**src/rtl/multicycle_sequencer_if.sv**
```systemverilog
// Control/handshake bundle between the multi-cycle sequencer and the datapath/memory side.
// The slave modport is the sequencer's view; the master modport drives start, opcode, zero and mem_ready.
interface multicycle_sequencer_if #(
  parameter int CNT_W = 16
);
  logic             start;
  logic [3:0]       opcode;
  logic             zero;
  logic             mem_ready;
  logic             mem_req;
  logic             mem_we;
  logic             mem_sel;
  logic             ir_load;
  logic             pc_write;
  logic             pc_branch;
  logic             reg_write;
  logic             busy;
  logic             halted;
  logic             fault;
  logic [CNT_W-1:0] retired;
  logic [2:0]       state;

  modport master (
    output start, opcode, zero, mem_ready,
    input  mem_req, mem_we, mem_sel, ir_load, pc_write, pc_branch, reg_write,
    input  busy, halted, fault, retired, state
  );

  modport slave (
    input  start, opcode, zero, mem_ready,
    output mem_req, mem_we, mem_sel, ir_load, pc_write, pc_branch, reg_write,
    output busy, halted, fault, retired, state
  );
endinterface

```
**src/rtl/multicycle_sequencer.sv**
```systemverilog
// Multi-cycle FETCH/DECODE/EXEC/MEM/WB control FSM: 3-5 cycles per instruction plus memory waits.
// Memory stalls hold the request stable until mem_ready; a stall of TIMEOUT cycles faults and halts.
module multicycle_sequencer #(
  parameter int CNT_W   = 16,
  parameter int TIMEOUT = 255
) (
  input  logic                 clk,
  input  logic                 rst_n,
  multicycle_sequencer_if.slave bus
);
  localparam int TO_W = (TIMEOUT < 2) ? 1 : $clog2(TIMEOUT + 1);

  localparam logic [3:0] OP_HALT  = 4'h0;
  localparam logic [3:0] OP_LOAD  = 4'h9;
  localparam logic [3:0] OP_STORE = 4'hA;
  localparam logic [3:0] OP_BNE   = 4'hB;
  localparam logic [3:0] OP_BEQ   = 4'hC;
  localparam logic [3:0] OP_MOVE  = 4'hD;
  localparam logic [3:0] OP_JUMP  = 4'hF;

  typedef enum logic [2:0] {
    S_IDLE   = 3'd0,
    S_FETCH  = 3'd1,
    S_DECODE = 3'd2,
    S_EXEC   = 3'd3,
    S_MEM    = 3'd4,
    S_WB     = 3'd5,
    S_HALTED = 3'd6
  } state_t;

  state_t           state_q;
  state_t           state_d;
  logic [3:0]       op_q;
  logic [CNT_W-1:0] retired_q;
  logic             fault_q;
  logic [TO_W-1:0]  to_cnt_q;

  logic mem_req;
  logic mem_sel;
  logic mem_we;
  logic ir_load;
  logic pc_write;
  logic pc_branch;
  logic reg_write;
  logic mem_wait;
  logic timeout_hit;

  // Request lines are pure state decode so they cannot glitch while waiting on mem_ready.
  assign mem_req  = (state_q == S_FETCH) || (state_q == S_MEM);
  assign mem_sel  = (state_q == S_MEM);
  assign mem_we   = mem_sel && (op_q == OP_STORE);
  assign mem_wait = mem_req && !bus.mem_ready;

  // Fires on the waiting cycle that brings the stall count up to TIMEOUT.
  assign timeout_hit = (TIMEOUT != 0) && mem_wait && (to_cnt_q == TO_W'(TIMEOUT - 1));

  always_ff @(posedge clk or negedge rst_n) begin
    if (!rst_n) begin
      state_q <= S_IDLE;
    end else begin
      state_q <= state_d;
    end
  end

  always_comb begin
    state_d   = state_q;
    ir_load   = 1'b0;
    pc_write  = 1'b0;
    pc_branch = 1'b0;
    reg_write = 1'b0;
    case (state_q)
      S_IDLE: begin
        if (bus.start) state_d = S_FETCH;
      end
      S_FETCH: begin
        if (bus.mem_ready) begin
          ir_load = 1'b1;
          state_d = S_DECODE;
        end
      end
      S_DECODE: begin
        state_d = (bus.opcode == OP_HALT) ? S_HALTED : S_EXEC;
      end
      S_EXEC: begin
        case (op_q)
          4'h1, 4'h2, 4'h3, 4'h4, 4'h5, 4'h6, 4'h7, 4'h8, OP_MOVE: state_d = S_WB;
          OP_LOAD, OP_STORE: state_d = S_MEM;
          OP_BEQ: begin
            pc_write  = 1'b1;
            pc_branch = bus.zero;
            state_d   = S_FETCH;
          end
          OP_BNE: begin
            pc_write  = 1'b1;
            pc_branch = !bus.zero;
            state_d   = S_FETCH;
          end
          OP_JUMP: begin
            pc_write  = 1'b1;
            pc_branch = 1'b1;
            state_d   = S_FETCH;
          end
          default: begin
            pc_write = 1'b1;
            state_d  = S_FETCH;
          end
        endcase
      end
      S_MEM: begin
        if (bus.mem_ready) begin
          if (op_q == OP_STORE) begin
            pc_write = 1'b1;
            state_d  = S_FETCH;
          end else begin
            state_d = S_WB;
          end
        end
      end
      S_WB: begin
        reg_write = 1'b1;
        pc_write  = 1'b1;
        state_d   = S_FETCH;
      end
      S_HALTED: state_d = S_HALTED;
      default:  state_d = S_IDLE;
    endcase
    if (timeout_hit) state_d = S_HALTED;
  end

  always_ff @(posedge clk or negedge rst_n) begin
    if (!rst_n) begin
      op_q      <= 4'h0;
      retired_q <= '0;
      fault_q   <= 1'b0;
      to_cnt_q  <= '0;
    end else begin
      if (state_q == S_DECODE) op_q <= bus.opcode;
      if (pc_write) retired_q <= retired_q + CNT_W'(1);
      if (timeout_hit) fault_q <= 1'b1;
      to_cnt_q <= mem_wait ? to_cnt_q + TO_W'(1) : '0;
    end
  end

  assign bus.mem_req   = mem_req;
  assign bus.mem_sel   = mem_sel;
  assign bus.mem_we    = mem_we;
  assign bus.ir_load   = ir_load;
  assign bus.pc_write  = pc_write;
  assign bus.pc_branch = pc_branch;
  assign bus.reg_write = reg_write;
  assign bus.busy      = (state_q != S_IDLE) && (state_q != S_HALTED);
  assign bus.halted    = (state_q == S_HALTED);
  assign bus.fault     = fault_q;
  assign bus.retired   = retired_q;
  assign bus.state     = state_q;
endmodule

```
**src/flat_wrapper.sv**
```systemverilog
// flat-port wrapper written by rule: the top's interface ports become plain ports
module multicycle_sequencer_flat 
#(
  parameter int CNT_W   = 16,
  parameter int TIMEOUT = 255
)
  (clk, rst_n, bus_start, bus_opcode, bus_zero, bus_mem_ready, bus_mem_req, bus_mem_we, bus_mem_sel, bus_ir_load, bus_pc_write, bus_pc_branch, bus_reg_write, bus_busy, bus_halted, bus_fault, bus_retired, bus_state);
  multicycle_sequencer_if #(.CNT_W(CNT_W)) bus_i ();
  input  logic clk;
  input  logic rst_n;
  input wire logic [$bits(bus_i.start)-1:0] bus_start;
  input wire logic [$bits(bus_i.opcode)-1:0] bus_opcode;
  input wire logic [$bits(bus_i.zero)-1:0] bus_zero;
  input wire logic [$bits(bus_i.mem_ready)-1:0] bus_mem_ready;
  output wire logic [$bits(bus_i.mem_req)-1:0] bus_mem_req;
  output wire logic [$bits(bus_i.mem_we)-1:0] bus_mem_we;
  output wire logic [$bits(bus_i.mem_sel)-1:0] bus_mem_sel;
  output wire logic [$bits(bus_i.ir_load)-1:0] bus_ir_load;
  output wire logic [$bits(bus_i.pc_write)-1:0] bus_pc_write;
  output wire logic [$bits(bus_i.pc_branch)-1:0] bus_pc_branch;
  output wire logic [$bits(bus_i.reg_write)-1:0] bus_reg_write;
  output wire logic [$bits(bus_i.busy)-1:0] bus_busy;
  output wire logic [$bits(bus_i.halted)-1:0] bus_halted;
  output wire logic [$bits(bus_i.fault)-1:0] bus_fault;
  output wire logic [$bits(bus_i.retired)-1:0] bus_retired;
  output wire logic [$bits(bus_i.state)-1:0] bus_state;
  assign bus_i.start = bus_start;
  assign bus_i.opcode = bus_opcode;
  assign bus_i.zero = bus_zero;
  assign bus_i.mem_ready = bus_mem_ready;
  assign bus_mem_req = bus_i.mem_req;
  assign bus_mem_we = bus_i.mem_we;
  assign bus_mem_sel = bus_i.mem_sel;
  assign bus_ir_load = bus_i.ir_load;
  assign bus_pc_write = bus_i.pc_write;
  assign bus_pc_branch = bus_i.pc_branch;
  assign bus_reg_write = bus_i.reg_write;
  assign bus_busy = bus_i.busy;
  assign bus_halted = bus_i.halted;
  assign bus_fault = bus_i.fault;
  assign bus_retired = bus_i.retired;
  assign bus_state = bus_i.state;
  multicycle_sequencer #(.CNT_W(CNT_W), .TIMEOUT(TIMEOUT)) u_core (.clk(clk), .rst_n(rst_n), .bus(bus_i));
endmodule
```
**config.mk**
```make
export PLATFORM = ihp-sg13g2
export DESIGN_NAME = multicycle_sequencer_flat
export DESIGN_NICKNAME = d
export VERILOG_FILES = /design/src/rtl/multicycle_sequencer_if.sv /design/src/rtl/multicycle_sequencer.sv /design/src/flat_wrapper.sv
export SDC_FILE = /design/constraint.sdc
export NUM_CORES = 1
export LEC_CHECK = 0
export BUFFER_PORTS_ARGS = -buffer_cell sg13g2_buf_2
export CAP_MARGIN = 20
export CORE_MARGIN = 24
export CORE_UTILIZATION = 45
export DETAILED_ROUTE_END_ITERATION = 6
export GPL_ROUTABILITY_DRIVEN = 0
export PLACE_DENSITY = 0.67
export SLEW_MARGIN = 40
export SYNTH_ARGS = -nofsm -noshare
export SYNTH_HDL_FRONTEND = slang
export SYNTH_SLANG_ARGS = --single-unit
export TNS_END_PERCENT = 1
```
**constraint.sdc**
```tcl
create_clock -name clk -period 1.4 [get_ports clk]
set_input_delay 0 -clock clk [delete_from_list [all_inputs] [get_ports clk]]
set_output_delay 0 -clock clk [all_outputs]
set_load 0.005 [all_outputs]
```
# After elaboration in Yosys (flattened, before gate mapping)
# Index checks and enable logic that the tools add are counted.
[classes] add_sub_neg=2 eq_ne=25 mux=18 reduce_logical=14
[op_table] op="4-bit == test, second input constant" n=7
[op_table] op="3-bit case mux with 7 select lines" n=1
[op_table] op="3-bit two-way mux" n=6
[op_table] op="16-bit by 1-bit adder with 16-bit output, second input constant" n=1
[op_table] op="4-bit by 3-bit == test with 1-bit output, second input constant" n=4
[op_table] op="11-bit OR reduction" n=1
[op_table] op="3-bit == test, second input constant" n=3
[op_table] op="9-bit OR reduction" n=1
[op_table] op="8-bit by 1-bit adder with 8-bit output, second input constant" n=1
[op_table] op="4-bit by 2-bit == test with 1-bit output, second input constant" n=2
[op_table] op="8-bit == test, second input constant" n=1
[op_table] op="8-bit two-way mux" n=1
[op_table] op="1-bit two-way mux" n=7
[op_table] op="3-bit by 2-bit == test with 1-bit output, second input constant" n=2
[op_table] op="3-bit by 2-bit != test with 1-bit output, second input constant" n=2
[op_table] op="3-bit != test, second input constant" n=2
[op_table] op="1-bit case mux with 3 select lines" n=2
[op_table] op="3-bit case mux with 2 select lines" n=1
[op_table] op="4-bit by 1-bit == test with 1-bit output, second input constant" n=1
[op_table] op="1-bit logical AND" n=4
[op_table] op="4-bit logical NOT" n=1
[op_table] op="3-bit by 1-bit == test with 1-bit output, second input constant" n=1
[op_table] op="3-bit logical NOT" n=1
[op_table] op="3-bit AND reduction" n=1
[op_table] op="4 further kinds" n=5
[word_totals] register_bits=32 out_inout_bits=29 elab_cells=64

# Logic depth before layout (Yosys ltp)
# Gate-level depths: netlist (run 1).
[depth] word_depth=6 ltp_mapped=8

# Worst setup path before layout (run 1)
# Ideal clock, no wire load.
[synth_timing] kind="reg2reg" start="register u_core.op_q[0]" end="register u_core.retired_q[12], in the netlist u_core.bus.retired[12]" setup_time_ns=0.125 arrival_ns=1.033 setup_slack_ns=0.242 path_stages_with_launch=8 n_path_buf=2 path_cell_list="dfrbpq_1 -> mux2_1 -> a21o_1 -> a221oi_1 -> buf_4 -> buf_16 -> nand2b_1 -> xnor2_1"
[synth_via] elab_chain_len=4 elab_cells_between_ends=16
[synth_lines] item="start: declaration" line_no="multicycle_sequencer.sv:33" text="logic [3:0] op_q;"
[synth_lines] item="start signal: assignment" line_no="multicycle_sequencer.sv:137" text="if (state_q == S_DECODE) op_q <= bus.opcode;"
[synth_lines] item="4-bit by 1-bit == test with 1-bit output (tied with other cells)" line_no="multicycle_sequencer.sv:85" text="case (op_q)"
[synth_lines] item="11-bit OR reduction (no source line) / 1-bit two-way mux (equally long branches)"
[synth_lines] item="1-bit two-way mux (on tied branches)" line_no="multicycle_sequencer.sv:85, multicycle_sequencer.sv:110"
[synth_lines] item="1-bit case mux with 3 select lines (*)" line_no="multicycle_sequencer.sv:71" text="case (state_q)"
[synth_lines] item="end signal: assignment" line_no="multicycle_sequencer.sv:138" text="if (pc_write) retired_q <= retired_q + CNT_W'(1);"
[synth_lines] item="end: declaration" line_no="multicycle_sequencer.sv:34" text="logic [CNT_W-1:0] retired_q;"
# Every way passes the cells marked *; elsewhere a longest branch is shown, timed or not.
# A chain may end at the register's enable or synchronous reset.

# Worst setup path in the final report (run 1)
[layout_timing] start="register u_core.op_q[0]" end="register u_core.retired_q[10], in the netlist u_core.bus.retired[10]"
# The elaborated chain is that of the path after synthesis.

==> flow_summary.toml, run 1 <==
[status]
status = "finished, final reports clean"

[logic_synthesis]
synth_fp_nets = 186
avgSynthCellArea_sq_um = 17.7
synthSimpleGateAreaFrac_pct = 24.4
ys_seq_elements = 32
synth.area.mux_share_pct = 2.95
yosys_warnings = 1
synth_compound_area_share_pct = 4.98
syn_inst = 177
synth_area_sq_um = 3140
synth_xor_area_share_pct = 11.1
synth_cell_types = 30
synth_comb_area_leader = "simple AND/OR/NAND/NOR gates"
yosysSeqAreaShare_pct = 50.0

[cts]
clock-sinks = 32
clk_latency_ps = 210
tritoncts = "built"
numCtsBuffers = 9
htree_levels = 3
cts_root_buf = "buf_4"
clk_path_buf_depth = 2
clkTransAtPathRegs_ps = 40

[setup_path]
cp-start-kind = "register"
path_max_fanout = 8
cp.required_ps = 1480
cp_num_buf_inv = 2
max_stage_delay_ps = 250
critical_path.cell_chain = "buf_1 > nor4_1 > a21o_1 > a221oi_1 > buf_2 > nand3b_1 > xnor2_1"
cp_slowest_cell = "a221oi_1"
r2r_end = "u_core.bus.retired[10]"
cp.arrival_ps = 1370
reg2reg_depth = 7
reg2reg_slack_ps = 100
cp_top_family = "compound AO/OA/AOI/OAI gates"
crit_type = "register to register"
cp-end-kind = "register"
timing.rr.start = "u_core.op_q[0]"

[floorplanning]
die_height_um = 131
taps = 0
rows = 21
dieArea_sq_um = 17300
die_width_um = 131
io_pins = 38
core_area_sq_um = 6590
start_util_pct = 47.6

[grt]
grt_max_degree = 9
grt_pass1_wl_mm = 9.09
antenna_found_initial = 0
grt_pass1_vias = 1432
grt_overflow = 0
grt_use_total_pct = 4.67

[final_layout]
nets = 245
n_antenna_cell = 0
fill_cells = 379
layout_commonest_cell = "buf_2"
drive_gt1_share_pct = 22.2
layout_common_cells = "buf_2, dfrbpq_1, nor2_1"
synthToLayoutAreaGrowth_pct = 16.0

[timing]
drv_fanout = 0
worst_pin_slew_ps = 279
finClkSkew_ps = 4.21
timing.fmax_ghz = 0.771
slew_headroom_pct = 88.9
finalSetupViolations = 0
finalCritPeriodShare_pct = 92.7
grt_setup_unrepaired = "no"
hold_viol = 0
maxSlewViolCount = 0
min_period_ps = 1300
setup_tns_ps = 0

[pwr]
clockPowerShare_pct = 14.6
leakage_nw = 201
pwr-share-comb_pct = 30.1
power_mw = 2.95
ir_worst_vdd_v = 0.00533
p_sw_share_pct = 26.6
power-per-cell-area_nw_per_um2 = 811
internal-power_mw = 2.17
power_switching_uw = 785
p_seq_share_pct = 55.3

[routing]
dr_total_vias = 1389
post-route-drc-count = 0
wl_metal3_mm = 2.57
wl_metal2_mm = 3.13
finalWirelength_mm = 5.73
routedWlPerCell_um = 24.5
ant_nets = 0
wl_metal4_um = 29
drt_first_pass_iters = 4
drt_iter0_markers = 49
routed_via_density = 5.94

[run]
maxCapViolCount = 0

[place]
numPortBuffers = 37
dp_hpwl_mm = 4.55

[hold_path]
whs_endpoint = "u_core.bus.state[1]"
hold-path-cell-count = 3
min_from = "bus_mem_ready"
min_path_type = "primary input to register"
[power groups by stage]
stage / registers, mW / clock network, mW / logic (mW)
2_1_floorplan: 1.62 / 0 / 0.693
3_3_place_gp: 1.63 / 0 / 0.840
3_5_place_dp: 1.64 / 0 / 0.872
4_1_cts: 1.63 / 0.442 / 0.883
5_1_grt: 1.65 / 0.480 / 0.997
6_report: 1.63 / 0.431 / 0.887
[cell type report]
cell class	count	area, sq um	share of cell area, %
multi-input combinational	127	1360	37.4
sequential	32	1570	43.1
inverter	10	54.4	1.50
clock buffer	9	131	3.59
timing repair buffer	56	523	14.4
[layer usage]
| metal | global-route usage [%] | part of all wire (%) |
|---|---|---|
| Metal5 | 0 | 0 |
| Metal4 | 0 | 0.51 |
| Metal3 | 7.57 | 45 |
| Metal2 | 11.5 | 55 |
[cells by family (layout without fill, tap and decap cells)]
logic type | after synthesis | after routing
simple gates | 83 | 83
flops | 32 | 32
compound gates | 15 | 15
mux | 5 | 5
xor+xnor | 24 | 24
buf+inv | 18 | 75
[worst max path at each step]
stage                         from                      to  cells past startpoint
finish              u_core.op_q[0]  u_core.bus.retired[10]                      7
global route        u_core.op_q[0]            bus_pc_write                      7
CTS                 u_core.op_q[0]            bus_pc_write                      7
detailed placement  u_core.op_q[0]  u_core.bus.retired[11]                      7
global placement    u_core.op_q[0]   u_core.bus.retired[5]                      7
floorplan           u_core.op_q[0]  u_core.bus.retired[12]                      7
[cells in the mapped netlist (all sizes together)]
cell type   n  area (sq um)
nor4        5          65.3
a21oi       5          45.4
nor2b       3          30.8
a221oi      2          29.0
xnor2      14           203
a21o        2          25.4
nand2b      9          81.6
dfrbpq     32          1570
or2         1          9.07
nand3       7          63.5
o21ai       5          45.4
nand3b      6          76.2
xor2       10           145
nor2       22           160
nand4       6          65.3
a22oi       1          10.8
and4        1          14.5
mux2        5          92.5
buf         8           152
and2        5          45.4
nand2      10          72.6
inv        10          54.4
nor3        8          79.8
[tightest hold or removal path, cell delays in order]
cell and delay (ps):
buf_2 70, o21ai_1 70, o21ai_1 40
[timing repair]
action | 4_1_cts | 5_1_grt
setup buffers | 0 | 1
endpoints found under the hold margin | 2 | 5
resized for setup | 0 | 1
hold buffers | 2 | 3
endpoints found under the setup margin | 0 | 12
[registers in the layout, summed over array words and instances, names as in the netlist]
name	cells
u_core.bus.retired	16
u_core.to_cnt_q	8
u_core.op_q	4
u_core.bus.state	3
u_core.bus.fault	1
[through the flow]
stage          instances  setup WS (ps)  hold WS [ps]  cell area (sq um)  utilization, %
3_5_place_dp         219           44.3           207               3410            51.8
6_report             234            103          33.4               3640            55.2
3_3_place_gp         219            115           201               3410            51.8
4_1_cts              230           9.20         0.218               3580            54.3
2_1_floorplan        177            242          95.0               3140               -
5_1_grt              234           7.03          35.5               3640            55.2
(Power assumes the default switching activity.)
==> inputs of run 2 (changes only) <==
Clock period 1.4 ns to 1.51 ns, I/O delays scaled along.
==> run 2 against run 1 <==
Net effect:
- sequential power fell by 7%
- total power fell by 7.5%
- die area did not move
- sequential cell count did not move
- highest routed layer unchanged
==> flow_summary.toml, run 2 (synthesis gave the netlist of run 1 again) <==
[timing]
finalCritPeriodShare_pct = 86.4
slew_headroom_pct = 87.2
hold_viol = 0
grt_setup_unrepaired = "no"
min_period_ps = 1300
timing.fmax_ghz = 0.767
drv_fanout = 0
worst_pin_slew_ps = 322
maxSlewViolCount = 0
finClkSkew_ps = 4.96
finalSetupViolations = 0
setup_tns_ps = 0

[final_layout]
layout_common_cells = "buf_2, dfrbpq_1, nor2_1"
layout_commonest_cell = "buf_2"
largest_register_ffs = 16
n_antenna_cell = 0
finalInstanceArea_sq_um = 3620
nets = 244
drive_gt1_share_pct = 22.7
synthToLayoutAreaGrowth_pct = 15.5

[cts]
clk_path_buf_depth = 2
numCtsBuffers = 9
clkTransAtPathRegs_ps = 40
tritoncts = "built"
clock-sinks = 32
cts_resized = 0
clk_latency_ps = 220
cts_root_buf = "buf_4"
htree_levels = 3

[grt]
antenna_found_initial = 0
grt_use_total_pct = 4.78
grt_overflow = 0
grt_max_degree = 9
grt_pass1_vias = 1452
grt_pass1_wl_mm = 9.15

[floorplanning]
rows = 21
die_height_um = 131
io_pins = 38
start_util_pct = 47.6
core_area_sq_um = 6590
dieArea_sq_um = 17300
die_width_um = 131
taps = 0

[routing]
drt_iter0_markers = 61
post-route-drc-count = 0
ant_nets = 0
routed_via_density = 5.85
drt_first_pass_iters = 4
routedWlPerCell_um = 24.1
dr_total_vias = 1363
finalWirelength_mm = 5.62

[pwr]
power-per-cell-area_nw_per_um2 = 754
ir_worst_vdd_v = 0.00589
leakage_nw = 202

[place]
dpl_cell_area_sq_um = 3410
dp_hpwl_mm = 4.38
numPortBuffers = 37

[status]
status = "finished, final reports clean"

[setup_path]
crit_start = "u_core.op_q[0]"
timing.rr.start = "u_core.op_q[0]"
cp-end-kind = "output port"
path_max_fanout = 7
crit_type = "register to output port"
reg2reg_slack_ps = 240
cp.required_ps = 1510
r2r_end = "u_core.bus.retired[13]"
cp.arrival_ps = 1300
endpoint = "bus_pc_write"
reg2reg_depth = 7
cp-start-kind = "register"

[hold_path]
min_path_type = "primary input to async pin"

[run]
maxCapViolCount = 0
run 2: changes by cell type in the layout (fill, tap and decap cells not counted):
| cell | previous run | this run |
|---|---|---|
| buf_1 | 12 | 11 |
| buf_2 | 39 | 40 |
| dlygate4sd3_1 | 5 | 4 |
run 2: what timing repair did:
item / 4_1_cts / 5_1_grt
hold endpoints to repair: 4 / 0
hold buffers: 4 / 0
endpoints found under the setup margin: 0 / 1
setup buffers: 0 / 2
run 2: worst min path at each step:
stage                             start                endpoint  cells past startpoint
after floorplan           bus_mem_ready             bus_ir_load                      2
after global placement    bus_opcode[2]          u_core.op_q[2]                      2
after detailed placement  bus_opcode[3]          u_core.op_q[3]                      2
after CTS                 bus_mem_ready     u_core.bus.state[1]                      3
after global routing              rst_n  u_core.bus.retired[15]                      1
final                             rst_n  u_core.bus.retired[15]                      1
run 2: final cells by class:
class                           instances  area (sq um)
Timing Repair Buffer                   55           508
Clock buffer                            9           131
Multi-Input combinational cell        127          1360
Fill cell                             374          2970
Inverter                               10          54.4
Sequential cell                        32          1570
run 2: power by group:
| part | switching [mW] | internal, mW |
|---|---|---|
| Clock | 0.193 | 0.217 |
| Combinational | 0.387 | 0.411 |
| Sequential | 0.139 | 1.38 |
| Total | 0.719 | 2.01 |
run 2: stage by stage:
step	utilization, %	hold WS [ps]	total power, mW	worst slack (ps)	instances
floorplan	-	95.0	2.14	352	177
global route	54.9	18.5	2.90	109	233
detailed placement	51.7	203	2.32	121	218
finish	54.9	28.5	2.73	206	233
CTS	54.7	18.8	2.74	75.3	231
global placement	51.7	200	2.29	194	218
run 2: layer usage:
metal	wire (um)	global-route usage, %	vias up
Metal5	0	0	-
Metal4	119	0.185	0
Metal3	2500	7.39	18
Metal2	3000	12.1	607
Metal1	-	-	738
run 2: critical path: stages (launching register included):
cell	delay [ps]
dfrbpq_1	250
mux2_1	210
a21o_1	120
a221oi_1	130
buf_2	130
buf_1	120
inv_1	50
buf_2	80
==> inputs of run 3 (changes only) <==
==> constraint.sdc (replaced) <==
create_clock -name clk -period 1.51 [get_ports clk]
set_input_delay 0 -clock clk [delete_from_list [all_inputs] [get_ports clk]]
set_output_delay 0 -clock clk [all_outputs]
set_load 0.05 [all_outputs]
==> run 3 against run 2 <==
Net effect:
- sequential share of layout area did not move
- clock skew fell by 1.2 ps
- fmax fell by 3.5%
- sequential power barely moved
- design area did not move
- via count rose by 0.15%
- non-clock buffer count fell by 1
- global-route usage rose by 0.14 points
- register-to-register slack got worse by 50 ps
- sequential cell count did not move
- clock power rose by 2%
- largest power group unchanged
==> flow_summary.toml, run 3 (synthesis gave the netlist of run 1 again) <==
[status]
status = "finished, final reports clean"

[hold_path]
whs_endpoint = "u_core.bus.state[1]"
min_from = "bus_mem_ready"
min_path_type = "primary input to register"
hold-path-cell-count = 3

[setup_path]
cp.required_ps = 1510
cp-start-kind = "register"
reg2reg_slack_ps = 190
reg2reg_depth = 6
cp.arrival_ps = 1350
path_max_fanout = 7
r2r_end = "u_core.bus.retired[1]"
timing.rr.start = "u_core.op_q[0]"
crit_type = "register to output port"
cp-end-kind = "output port"

[routing]
routed_via_density = 5.88
drt_first_pass_iters = 4
post-route-drc-count = 0
drt_iter0_markers = 53
finalWirelength_mm = 5.80
dr_total_vias = 1365
routedWlPerCell_um = 25.0
ant_nets = 0

[timing]
slew_headroom_pct = 85.7
finalSetupViolations = 0
maxSlewViolCount = 0
timing.fmax_ghz = 0.740
hold_ws_ps = 28.6
finalCritPeriodShare_pct = 89.5
finClkSkew_ps = 3.75
grt_setup_unrepaired = "no"
setup_tns_ps = 0
worst_pin_slew_ps = 358
hold_viol = 0
drv_fanout = 0
min_period_ps = 1350

[grt]
grt_overflow = 0
use_metal4_pct = 0
grt_use_total_pct = 4.92
top_usage_layer = "Metal2"
antenna_found_initial = 0
grt_use_metal3_pct = 7.49
grt_pass1_vias = 1462
grt_max_degree = 9
grtUsagemetal2_pct = 12.8
grt_pass1_wl_mm = 9.40

[floorplanning]
die_width_um = 131
taps = 0
dieArea_sq_um = 17300
start_util_pct = 47.6
io_pins = 38
core_area_sq_um = 6590
die_height_um = 131
rows = 21

[final_layout]
seqCellArea_sq_um = 1570
layout_common_cells = "buf_2, dfrbpq_1, nor2_1"
multi_input_area_sq_um = 1360
fill_cells = 372
fin_util_pct = 54.9
nets = 243
n_antenna_cell = 0
synthToLayoutAreaGrowth_pct = 15.5
stdcell_count = 232
drive_gt1_share_pct = 22.0
largest_register_ffs = 16
layout_commonest_cell = "buf_2"

[place]
dp.cells = 217
dp_hpwl_mm = 4.52
numPortBuffers = 37

[cts]
htree_levels = 3
tritoncts = "built"
numCtsBuffers = 9
clk_path_buf_depth = 2
cts_resized = 0
clock-sinks = 32
clkTransAtPathRegs_ps = 40
cts_root_buf = "buf_4"
clk_latency_ps = 220

[pwr]
power-per-cell-area_nw_per_um2 = 835
ir_worst_vdd_v = 0.00417
leakage_nw = 202
power_mw = 3.03

[run]
maxCapViolCount = 0
-- run 3: cell types whose count changed in the layout (fill, tap and decap cells not counted), sizes merged --
cell         before  now
buf              60   58
dlygate4sd3       4    5
-- run 3: how the worst max path moves through the flow --
| stage | start | end | depth (start not counted) |
|---|---|---|---|
| finish | u_core.op_q[0] | bus_pc_write | 6 |
| global route | u_core.op_q[0] | bus_pc_write | 6 |
| CTS | u_core.op_q[0] | bus_pc_write | 6 |
| detailed placement | u_core.op_q[0] | u_core.bus.retired[1] | 6 |
| global placement | u_core.op_q[0] | u_core.bus.retired[13] | 6 |
| floorplan | u_core.bus.state[2] | u_core.bus.retired[9] | 7 |
-- run 3: power breakdown --
part | total [mW] | switching (mW) | internal (mW)
Combinational | 1.08 | 0.675 | 0.406
Sequential | 1.53 | 0.145 | 1.38
Clock | 0.417 | 0.199 | 0.218
Total | 3.03 | 1.02 | 2.01
-- run 3: area by class of cell --
class                      instances  area share (%)
clock buffer                       9            3.61
inverter                          10            1.50
multi-input combinational        127            37.7
sequential                        32            43.3
timing repair buffer              54            13.9
-- run 3: worst max-delay path, stage by stage, from the launching register on --
cell	delay, ps
dfrbpq_1	250
mux2_1	200
a21o_1	120
a221oi_1	210
buf_1	170
inv_1	50
buf_2	130
-- run 3: metal layers --
layer	part of all wire, %	wire length [um]
Metal2	56	3220
Metal3	43	2490
Metal4	1.6	91
Metal5	0	0
-- run 3: through the flow --
step / instance area, sq um / setup WS, ps
floorplan: 3140 / 87.8
global placement: 3400 / 109
detailed placement: 3400 / 43.1
CTS: 3620 / 148
global route: 3620 / 38.0
finish: 3620 / 159
-- run 3: repair_timing --
action	in CTS	in global routing
hold endpoints to repair	7	0
endpoints found under the setup margin	1	0
setup buffers	1	0
hold buffers	5	0
